===== src/rtl/dual_pt_sram_pkg.sv =====
// dual_pt_sram_pkg: shared types, constants and byte-lane merge helper for dual_pt_sram_param
//   state_t    : init-sweep controller states
//   RDW_*      : read-during-write policy encodings
//   byte_merge : lane-wise select of new vs old bytes, sized for the widest supported word
package dual_pt_sram_pkg;

   typedef enum logic {ST_INIT, ST_RUN} state_t;

   localparam int RDW_OLD = 0;
   localparam int RDW_NEW = 1;

   // Callers zero-extend narrower words into this width and cast the result back down.
   localparam int MAX_DW = 512;
   localparam int MAX_BE = MAX_DW / 8;

   function automatic logic [MAX_DW-1:0] byte_merge(
      input logic [MAX_DW-1:0] old_word,
      input logic [MAX_DW-1:0] new_word,
      input logic [MAX_BE-1:0] be
   );
      for (int i = 0; i < MAX_BE; i++)
         byte_merge[8*i +: 8] = be[i] ? new_word[8*i +: 8] : old_word[8*i +: 8];
   endfunction

endpackage


===== src/rtl/dual_pt_sram_param_init_ctrl.sv =====
// sram_init_ctrl: post-reset clear sweep, one word per clock, then parks in RUN
//   clk, rst_n : clock, async active-low reset
//   clr_en     : clear write strobe, high throughout INIT
//   clr_addr   : word being cleared this cycle
//   init_done  : registered, rises on the edge that clears word DEPTH-1
module sram_init_ctrl
   import dual_pt_sram_pkg::*;
#(
   parameter int DEPTH = 16,
   parameter int IW    = 4
)(
   input  logic          clk,
   input  logic          rst_n,
   output logic          clr_en,
   output logic [IW-1:0] clr_addr,
   output logic          init_done
);

   state_t        state;
   logic [IW-1:0] ptr;

   assign clr_en   = (state == ST_INIT);
   assign clr_addr = ptr;

   always_ff @(posedge clk or negedge rst_n) begin
      if (!rst_n) begin
         state     <= ST_INIT;
         ptr       <= '0;
         init_done <= 1'b0;
      end else begin
         case (state)
            ST_INIT: begin
               ptr <= ptr + IW'(1);
               if (ptr == IW'(DEPTH - 1)) begin
                  state     <= ST_RUN;
                  init_done <= 1'b1;
               end
            end
            default: state <= ST_RUN;
         endcase
      end
   end

endmodule


===== src/rtl/dual_pt_sram_param.sv =====
// dual_pt_sram_param: simple dual-port SRAM, byte-lane writes, 1/2-cycle read latency, self-clearing after reset
//   clk, rst_n       : clock, async active-low reset
//   wen/waddr/wdata  : write port; wbe selects which bytes of wdata land
//   ren/raddr        : read port, fully pipelined
//   rdata/rvalid     : registered read data and one-pulse-per-read strobe; rdata holds between reads
//   init_done        : high once the post-reset clear sweep has finished
module dual_pt_sram_param
   import dual_pt_sram_pkg::*;
#(
   parameter int DW       = 8,
   parameter int AW       = 4,
   parameter int DEPTH    = 16,
   parameter int RD_LAT   = 1,
   parameter int RDW_MODE = 0
)(
   input  logic            clk,
   input  logic            rst_n,
   input  logic            wen,
   input  logic [AW-1:0]   waddr,
   input  logic [DW-1:0]   wdata,
   input  logic [DW/8-1:0] wbe,
   input  logic            ren,
   input  logic [AW-1:0]   raddr,
   output logic [DW-1:0]   rdata,
   output logic            rvalid,
   output logic            init_done
);

   localparam int IW = (DEPTH > 1) ? $clog2(DEPTH) : 1;

   if (DW % 8 != 0 || DW < 8 || DW > MAX_DW) begin : g_bad_dw
      $error("dual_pt_sram_param: DW must be a non-zero multiple of 8 no wider than MAX_DW");
   end
   if (RD_LAT != 1 && RD_LAT != 2) begin : g_bad_lat
      $error("dual_pt_sram_param: RD_LAT must be 1 or 2");
   end
   if (DEPTH < 1 || DEPTH > 2**AW) begin : g_bad_depth
      $error("dual_pt_sram_param: DEPTH must be in 1..2**AW");
   end
   if (RDW_MODE != RDW_OLD && RDW_MODE != RDW_NEW) begin : g_bad_rdw
      $error("dual_pt_sram_param: RDW_MODE must be 0 or 1");
   end

   logic [DW-1:0] mem [DEPTH];
   logic          clr_en;
   logic [IW-1:0] clr_addr;
   logic          w_in, r_in, wr_ok, rd_ok;
   logic [DW-1:0] wr_word, rd_word;

   sram_init_ctrl #(.DEPTH(DEPTH), .IW(IW)) u_init (
      .clk       (clk),
      .rst_n     (rst_n),
      .clr_en    (clr_en),
      .clr_addr  (clr_addr),
      .init_done (init_done)
   );

   // Widened compare so DEPTH == 2**AW still fits.
   assign w_in    = {1'b0, waddr} < (AW+1)'(DEPTH);
   assign r_in    = {1'b0, raddr} < (AW+1)'(DEPTH);
   assign wr_ok   = init_done & wen & w_in;
   assign rd_ok   = init_done & ren;
   assign wr_word = DW'(byte_merge(MAX_DW'(mem[waddr[IW-1:0]]), MAX_DW'(wdata), MAX_BE'(wbe)));
   // Same-address collision in new-data mode forwards the merged write word; otherwise the
   // array read sees the pre-edge contents, which is exactly the old-data result.
   assign rd_word = !r_in ? '0
                  : (RDW_MODE == RDW_NEW && wr_ok && waddr == raddr) ? wr_word
                  : mem[raddr[IW-1:0]];

   // The clear sweep owns the write port during INIT; user writes are gated by init_done.
   always_ff @(posedge clk) begin
      if (clr_en)
         mem[clr_addr] <= '0;
      else if (wr_ok)
         mem[waddr[IW-1:0]] <= wr_word;
   end

   logic [DW-1:0] d1;
   logic          v1;

   always_ff @(posedge clk or negedge rst_n) begin
      if (!rst_n) begin
         d1 <= '0;
         v1 <= 1'b0;
      end else begin
         v1 <= rd_ok;
         if (rd_ok)
            d1 <= rd_word;
      end
   end

   if (RD_LAT == 2) begin : g_lat2
      logic [DW-1:0] d2;
      logic          v2;
      always_ff @(posedge clk or negedge rst_n) begin
         if (!rst_n) begin
            d2 <= '0;
            v2 <= 1'b0;
         end else begin
            v2 <= v1;
            if (v1)
               d2 <= d1;
         end
      end
      assign rdata  = d2;
      assign rvalid = v2;
   end else begin : g_lat1
      assign rdata  = d1;
      assign rvalid = v1;
   end

endmodule


===== config.mk =====
export PLATFORM = ihp-sg13g2
export DESIGN_NAME = dual_pt_sram_param
export DESIGN_NICKNAME = d
export VERILOG_FILES = /design/src/rtl/dual_pt_sram_pkg.sv /design/src/rtl/dual_pt_sram_param_init_ctrl.sv /design/src/rtl/dual_pt_sram_param.sv
export SDC_FILE = /design/constraint.sdc
export NUM_CORES = 1
export LEC_CHECK = 0
export BUFFER_PORTS_ARGS = -buffer_cell sg13g2_buf_2
export CAP_MARGIN = 10
export CORE_UTILIZATION = 55
export CTS_BUF_LIST = sg13g2_buf_4 sg13g2_buf_8
export DETAILED_ROUTE_END_ITERATION = 12
export PLACE_DENSITY = 0.78
export SKIP_CTS_REPAIR_TIMING = 1
export SYNTH_ARGS = -nofsm -noshare
export SYNTH_HDL_FRONTEND = slang
export SYNTH_SLANG_ARGS = --single-unit

===== constraint.sdc =====
create_clock -name clk -period 1.41 [get_ports clk]
set_clock_uncertainty 0.05 [all_clocks]
set_input_delay 0.282 -clock clk [delete_from_list [all_inputs] [get_ports clk]]
set_output_delay 0.282 -clock clk [all_outputs]
set_load 0.05 [all_outputs]

==> results.tsv, run 1 <==
metric	value	unit
outcome	complete, but fails checks	
violations	max-fanout violations, negative setup slack	
clk_pin_slew_worst_paths	0.02	ns
crit_buf_inv	2	
syn_inst	479	
critical_path_required	1.54	ns
initial_core_util	56.1	%
cp.arrival	1.56	ns
antenna_found_initial	0	
ys_seq_area_share	56.6	%
finalHoldViolCount	0	
p_comb_share	5.2	%
rsz0062_at_grt	yes	
setup_violations	25	
n_tap_cell	0	
switchingPower	0.00163	W
synth_area	12400	sq um
crit_family	multiplexers	
drc_errors	0	
path_max_fanout	8	
h-tree-depth	5	
pwr-share-seq	56.4	%
clk_path_buf_depth	3	
internal_power	0.00853	W
wl_metal3	9540	um
hpwlAfterDp	15500	um
cpPeakStageDelay	0.25	ns
setup_ws	-0.0236	ns
fin_crit_sh	102	%
drt-initial-drc-count	228	
ir_drop	5.28	mV
nFillCells	904	
wl_per_cell	29.7	um
crit_chain	and4_2 -> mux2_2 -> buf_2 -> nor4_2 -> buf_8 -> mux2_1	
critPathSlowestCell	and4_2	
tightest_slew	0.245	ns
numCtsBuffers	49	
synth.distinct_cells	28	
first_pass_iters	4	
avgSynthCellArea	25.8	sq um
final_common_cell	dfrbpq_1	
gp_congestion	0.454	
grt_pass1_vias	4814	
clock-root-buffer	buf_8	
grt.total_usage	8.91	%
power_frac_clock	38.4	%
cts.sinks	143	
grt_overflow	0	
ys_seq_elements	143	
nNetsFinal	748	
io_buffers	30	
p_sw_share	16.0	%
cts_tree	done	
fp.coreArea	22100	sq um
maxSlewHeadroom	90.2	%
power.total	0.0102	W
fin_setup_tns	-0.171	ns
drv_fanout	1	
rows	39	
wl_metal4	817	um
powerDensity	659	nW/um^2
cap_violations	0	
vias	4402	
dpl_worst_slack	-0.224	ns
mostFrequentLayoutCells	dfrbpq_1, mux2_1, tiehi	
period_needed	1.43	ns
grt_max_degree	17	
p_leak	541	nW
die_area	34200	sq um
drv_slew	0	
ios	31	
worst-setup-path-type	reg -> reg	
wl_metal2	11600	um
drive_gt1_share	20.3	%
vias_per_cell	5.95	
startpoint_type	register	
ys.flop_type	dfrbpq_1	
yosysWarningCount	1	
antenna_left	0	
grt_pass1_wl	34000	um
die_y	185	um
fp.dieW	185	um
area_growth	24.5	%
antenna_cells	0	
insertion_delay	0.30	ns
fmax	698	MHz
hp-class	in -> async	
drt-total-wl	22000	um
cp-end-kind	register	
[power by group through the flow]
stage	registers [W]	logic, W	clock network [W]
floorplan	0.00578	0.000352	0
global placement	0.00577	0.000498	0
detailed placement	0.00577	0.000506	0
CTS	0.00573	0.000511	0.00391
global route	0.00574	0.000573	0.00410
finish	0.00573	0.000532	0.00390
[cells by family (layout without fill, tap and decap cells)]
group           count (synthesis)  in the layout  synth area share [%]
xor+xnor                        4              4                 0.469
buf+inv                        62            196                  5.17
simple gates                   83             83                  6.68
compound gates                 13             13                  1.13
mux                           173            173                  29.9
other cells                     1            128                0.0586
flops                         143            143                  56.6
[path summary, 6_finish.rpt]
kind,startpoint,end,slack (ns),cells after the start
worst max register to register,u_init.init_done,mem[9][7],-0.02,6
worst min-delay path,rst_n,u_init.state,0.19,1
worst max-delay path,u_init.init_done,mem[9][7],-0.02,6
min in group clk,wdata[5],mem[11][5],0.23,3
worst min register to register,rdata[5],rdata[5],0.26,2
max in group asynchronous,rst_n,rvalid,0.90,2
[flip-flops by register name, summed over array words and instances (netlist names)]
signal and count:
mem 128, rdata 8, u_init.clr_addr 4, rvalid 1
u_init.init_done 1, u_init.state 1
[cell type report]
class,count,area [sq um],share of cell area (%)
clock buffers,49,1160,7.50
clock inverters,15,81.6,0.530
inverters,12,65.3,0.424
multi-input cells,273,4750,30.8
flip-flops and latches,143,7010,45.5
tie cells,128,929,6.03
repair buffers,120,1420,9.23
[synth_stat cells, types with 2 or more instances]
cell	n	area (sq um)
dfrbpq_1	143	7010
mux2_1	143	2590
mux4_1	28	1070
nand2_1	17	123
buf_2	16	145
buf_1	15	109
buf_4	14	203
nand2b_1	13	118
nand4_1	13	142
inv_1	12	65.3
nand3_1	12	109
and2_1	10	90.7
nor4_2	6	131
buf_8	5	118
nor2_1	4	29.0
xnor2_1	4	58.1
a21o_1	3	38.1
a21oi_1	3	27.2
a22oi_1	3	32.5
nor2b_1	3	27.2
o21ai_1	3	27.2
mux2_2	2	39.9
nor4_1	2	21.8
[layer usage]
| layer | part of all wire [%] | track usage [%] | vias up |
|---|---|---|---|
| Metal2 | 53 | 22.6 | 2022 |
| Metal1 | - | - | 2254 |
| Metal3 | 43 | 13.7 | 126 |
| Metal5 | 0 | 0 | - |
| Metal4 | 3.7 | 0.196 | 0 |
[metrics by stage]
stage | std cells | util (%) | hold WS (ns) | instance area [sq um]
finish | 740 | 69.8 | 0.190 | 15400
global route | 740 | 69.8 | 0.167 | 15400
CTS | 728 | 69.0 | 0.170 | 15200
detailed placement | 664 | 63.4 | 0.249 | 14000
global placement | 664 | 63.4 | 0.245 | 14000
floorplan | 606 | - | 0.230 | 13300
No activity file was read; power rests on OpenSTA's default activity.
==> run 2, diff against run 1 <==
- CORE_UTILIZATION: 55 -> 51
- PLACE_DENSITY: 0.78 -> 0.74
==> run 2 against run 1 <==
Net effect: the flow still finishes with violations (max-fanout violations, negative setup slack); die area rose by 6.3%; clock power is essentially flat; maximum frequency about the same; sequential power barely moved; wire length is 3.9% lower; combinational power fell by 2%; sequential share of layout area rose by 0.26 points; worst hold slack worse by 0.0034 ns; non-clock buffer count down 14; setup slack better by 0.0010 ns; global-route usage is 0.98 points lower; register-to-register slack about the same; critical path type unchanged; largest cell class unchanged.
==> results.tsv, run 2 (synthesized netlist as in run 1, its figures left out) <==
metric	value	unit	change
place_inst	660		-0.60%
nNetsFinal	734		-1.9%
violations	max-fanout violations, negative setup slack		
clock-root-buffer	buf_8		
critPathMostFrequentCell	buf_8		
nFillCells	1053		+16%
regMostFlops	mem		
fp.coreArea	23500	sq um	+6.5%
grt_overflow	0		unchanged
grt.total_usage	7.93	%	-0.98 points
drive_gt1_share	19.6	%	-0.71 points
cts_tree	done		
vias	4206		-4.5%
clk_pin_slew_worst_paths	0.03	ns	about the same
internal_power	0.00853	W	about the same
powerDensity	661	nW/um^2	+0.32%
power_frac_clock	38.3	%	about the same
p_comb_share	5.2	%	about the same
cts.sinks	143		unchanged
n_tap_cell	0		unchanged
use_metal4	0.391	%	+0.19 points
mostFrequentLayoutCells	mux2_1, dfrbpq_1, tiehi		
grt_pass1_wl	32600	um	-4.3%
use_metal3	12.7	%	-1.0 points
fin_crit_sh	102	%	about the same
setup_violations	47		+88%
wl_per_cell	29.1	um	-2.1%
final_cells	726		-1.9%
power.total	0.0101	W	-0.27%
gp_congestion	0.454		about the same
io_buffers	30		unchanged
grt_max_degree	17		unchanged
dpl_worst_slack	-0.219	ns	+0.00513 ns
initial_core_util	52.6	%	-3.4 points
path_max_fanout	8		unchanged
pwr-share-seq	56.5	%	about the same
ios	31		unchanged
finalHoldViolCount	0		unchanged
cp.arrival	1.56	ns	about the same
vias_per_cell	5.79		-2.6%
crit_chain	and4_2 -> mux2_2 -> buf_8 -> nor4_2 -> buf_8 -> mux2_1		
hpwlAfterDp	15000	um	-3.0%
startpoint_type	register		
maxSlewHeadroom	92.0	%	+1.7 points
grt_busiest_layer	Metal2		
p_sw_share	15.8	%	-0.21 points
cap_violations	0		unchanged
antenna_cells	0		unchanged
ir_drop	9.31	mV	+76%
hp-class	in -> async		
drc_errors	0		unchanged
cpPeakStageDelay	0.25	ns	about the same
antenna_left	0		unchanged
clk_path_buf_depth	3		unchanged
drt-total-wl	21100	um	-3.9%
switchingPower	0.00160	W	-1.6%
grt_pass1_vias	4668		-3.0%
antenna_found_initial	0		unchanged
critical_path_required	1.53	ns	about the same
die_y	191	um	+3.1%
worst-setup-path-type	reg -> reg		
die_area	36400	sq um	+6.3%
h-tree-depth	5		unchanged
critPathSlowestCell	and4_2		
numCtsBuffers	49		unchanged
drv_slew	0		unchanged
fmax	698	MHz	about the same
rows	40		+2.6%
metal2_usage	19.4	%	-3.3 points
area_growth	23.8	%	
cp-end-kind	register		
period_needed	1.43	ns	-0.00104 ns
insertion_delay	0.30	ns	about the same
outcome	complete, but fails checks		
p_leak	630	nW	+16%
rsz0062_at_grt	yes		
utilization	65.2	%	-4.7 points
largest_reg_flops	128		unchanged
fp.dieW	191	um	+3.1%
setup_ws	-0.0226	ns	+0.00104 ns
tightest_slew	0.201	ns	-0.0437 ns
first_pass_iters	6		+2
drt-initial-drc-count	186		-18%
drv_fanout	1		unchanged
-- run 2: cell count changes in the layout (fill, tap and decap cells not counted), moves of 2 or more --
cell,delta
buf_1,-11
mux2_1,+2
buf_2,-4
buf_4,-5
buf_8,+7
mux2_2,-2
-- run 2: worst max-delay path: cells and delay by family, from the launching register on --
| family | cells | cell delay, ns |
|---|---|---|
| buffers and inverters | 2 | 0.25 |
| muxes | 2 | 0.41 |
| DFF | 1 | 0.19 |
| and+or+nand+nor | 2 | 0.43 |
-- run 2: path summary, 6_finish.rpt --
kind | start | end | slack, ns | cells past startpoint
worst max-delay path | u_init.init_done | mem[9][3] | -0.02 | 6
worst min-delay path | rst_n | u_init.init_done | 0.19 | 1
worst max register to register | u_init.init_done | mem[9][3] | -0.02 | 6
worst min register to register | rdata[0] | rdata[0] | 0.25 | 2
max in group asynchronous | rst_n | rdata[6] | 0.90 | 2
min in group clk | wdata[1] | mem[9][1] | 0.25 | 3
-- run 2: cell type report --
type	instances	area, sq um	area share, %
Multi-Input combinational cell	273	4730	30.9
Inverter	12	65.3	0.426
Clock buffer	49	1160	7.54
Timing Repair Buffer	106	1350	8.83
Sequential cell	143	7010	45.7
Tie cell	128	929	6.06
Clock inverter	15	81.6	0.533
-- run 2: power groups by stage --
stage / clock [W] / sequential (W) / combinational (W)
6_report: 0.00388 / 0.00573 / 0.000523
5_1_grt: 0.00410 / 0.00573 / 0.000562
3_5_place_dp: 0 / 0.00577 / 0.000510
4_1_cts: 0.00391 / 0.00573 / 0.000513
3_3_place_gp: 0 / 0.00577 / 0.000501
2_1_floorplan: 0 / 0.00578 / 0.000352
-- run 2: per-layer routing --
layer	vias to the layer above	wire length, um	part of all wire (%)
Metal4	4	533	2.5
Metal2	1913	11400	54
Metal1	2222	-	-
Metal5	-	38	0.18
Metal3	67	9160	43
-- run 2: through the flow --
step | hold slack [ns] | setup TNS [ns] | area [sq um]
global placement | 0.245 | -19.29 | 14000
CTS | 0.175 | -3.45 | 15300
detailed placement | 0.251 | -22.50 | 14000
finish | 0.187 | -0.473 | 15300
global route | 0.167 | -7.24 | 15300
floorplan | 0.230 | -1.08 | 13300
==> run 3, diff against run 2 <==
- CORE_ASPECT_RATIO: default -> 0.6
- CTS_CLUSTER_SIZE: default -> 4
==> run 3 against run 2 <==
Net effect: the run still ends with max-fanout violations, negative setup slack unresolved; global-route usage up 0.53 points; maximum frequency is 0.96% lower; count of clock-buffer cells in the layout unchanged; combinational power up 4%.
==> results.tsv, run 3 (synthesized netlist as in run 1, its figures left out) <==
metric	value	unit	change
maxSlewHeadroom	90.1	%	-1.9 points
nNetsFinal	746		+1.6%
rows	31		-23%
io_buffers	30		unchanged
cp-end-kind	register		
largest_reg_flops	128		unchanged
grt_overflow	0		unchanged
h-tree-depth	5		unchanged
outcome	complete, but fails checks		
use_metal4	0.132	%	-0.26 points
final_common_cell	dfrbpq_1		
wl_per_cell	30.6	um	+5.1%
drv_fanout	1		unchanged
mostFrequentLayoutCells	dfrbpq_1, mux2_1, tiehi		
critical_path_required	1.54	ns	about the same
rsz0062_at_grt	yes		
die_area	36800	sq um	+0.98%
fin_crit_sh	103	%	+0.99 points
path_max_fanout	8		unchanged
grt_pass1_vias	4818		+3.2%
use_metal3	14.4	%	+1.7 points
hp-class	in -> reg		
ios	31		unchanged
fmax	691	MHz	-0.96%
fin_setup_tns	-0.626	ns	-0.153 ns
first_pass_iters	4		-2
powerDensity	657	nW/um^2	-0.60%
antenna_cells	0		unchanged
area_growth	25.0	%	
setup_ws	-0.0365	ns	-0.0139 ns
worst-setup-path-type	reg -> reg		
initial_core_util	52.7	%	about the same
grt_pass1_wl	35200	um	+8.0%
finalHoldViolCount	0		unchanged
cts.sinks	143		unchanged
fp.dieW	236	um	+24%
drive_gt1_share	21.3	%	+1.7 points
ir_drop	15.3	mV	+64%
cap_violations	0		unchanged
setup_violations	42		-11%
die_y	156	um	-18%
multi_input_area	4760	sq um	+0.73%
insertion_delay	0.30	ns	about the same
seqCellArea	7010	sq um	unchanged
hpwlAfterDp	17200	um	+14%
grt_max_degree	17		unchanged
clk_path_buf_depth	3		unchanged
cts_tree	done		
drv_slew	0		unchanged
dpl_worst_slack	-0.219	ns	-0.0000390 ns
cp.arrival	1.57	ns	about the same
tightest_slew	0.249	ns	+0.0478 ns
clk_pin_slew_worst_paths	0.03	ns	about the same
regMostFlops	mem		
grt.total_usage	8.46	%	+0.53 points
final_cell_area	15500	sq um	+0.96%
nFillCells	1024		-2.8%
numCtsBuffers	49		unchanged
vias_per_cell	5.75		-0.71%
fp.coreArea	23500	sq um	about the same
violations	max-fanout violations, negative setup slack		
drt-initial-drc-count	271		+46%
p_leak	629	nW	-0.21%
place_area	14100	sq um	+0.19%
vias	4245		+0.93%
drt-total-wl	22600	um	+6.8%
metal2_usage	19.9	%	+0.52 points
drc_errors	0		unchanged
period_needed	1.45	ns	+0.0139 ns
gp_congestion	0.458		+0.88%
antenna_left	0		unchanged
antenna_found_initial	0		unchanged
grt_busiest_layer	Metal2		
utilization	65.8	%	+0.64 points
startpoint_type	register		
n_tap_cell	0		unchanged
clock-root-buffer	buf_8		
run 3: cell type report:
class                           count  area share [%]
Clock inverter                     15           0.528
Inverter                           12           0.422
Timing Repair Buffer              118            9.48
Clock buffer                       49            7.47
Sequential cell                   143            45.3
Tie cell                          128            6.01
Multi-Input combinational cell    273            30.8
run 3: path summary, 6_finish.rpt:
kind                                  startpoint               end  slack [ns]  cells after the start
max in group asynchronous                  rst_n          rdata[0]        0.87                      2
worst min-delay path                    wdata[3]        mem[14][3]        0.22                      3
worst max-delay path            u_init.init_done         mem[0][6]       -0.04                      7
worst min register to register          rdata[3]          rdata[3]        0.26                      2
min in group asynchronous                  rst_n  u_init.init_done        0.23                      1
worst max register to register  u_init.init_done         mem[0][6]       -0.04                      7
run 3: report_power, final:
group	internal [W]	total (W)	switching, W
clock network	0.00257	0.00390	0.00132
registers	0.00568	0.00573	0.0000521
logic	0.000289	0.000543	0.000254
run 3: per-stage QoR:
stage / instances / hold WS (ns) / total power, W
after floorplan: 606 / 0.230 / 0.00613
after global placement: 672 / 0.243 / 0.00628
after detailed placement: 672 / 0.256 / 0.00630
after CTS: 736 / 0.202 / 0.0102
after global routing: 738 / 0.190 / 0.0105
final: 738 / 0.222 / 0.0102
run 3: metal layers:
layer | vias up | routed length [um]
Metal5 | - | 0
Metal4 | 0 | 202
Metal3 | 29 | 10700
Metal2 | 1970 | 11600
Metal1 | 2246 | -
run 3: critical path: stages (launching register included):
cell	delay [ns]
dfrbpq_2	0.18
and4_1	0.17
buf_8	0.10
mux2_2	0.25
buf_8	0.11
nor4_2	0.16
buf_8	0.14
mux2_1	0.16
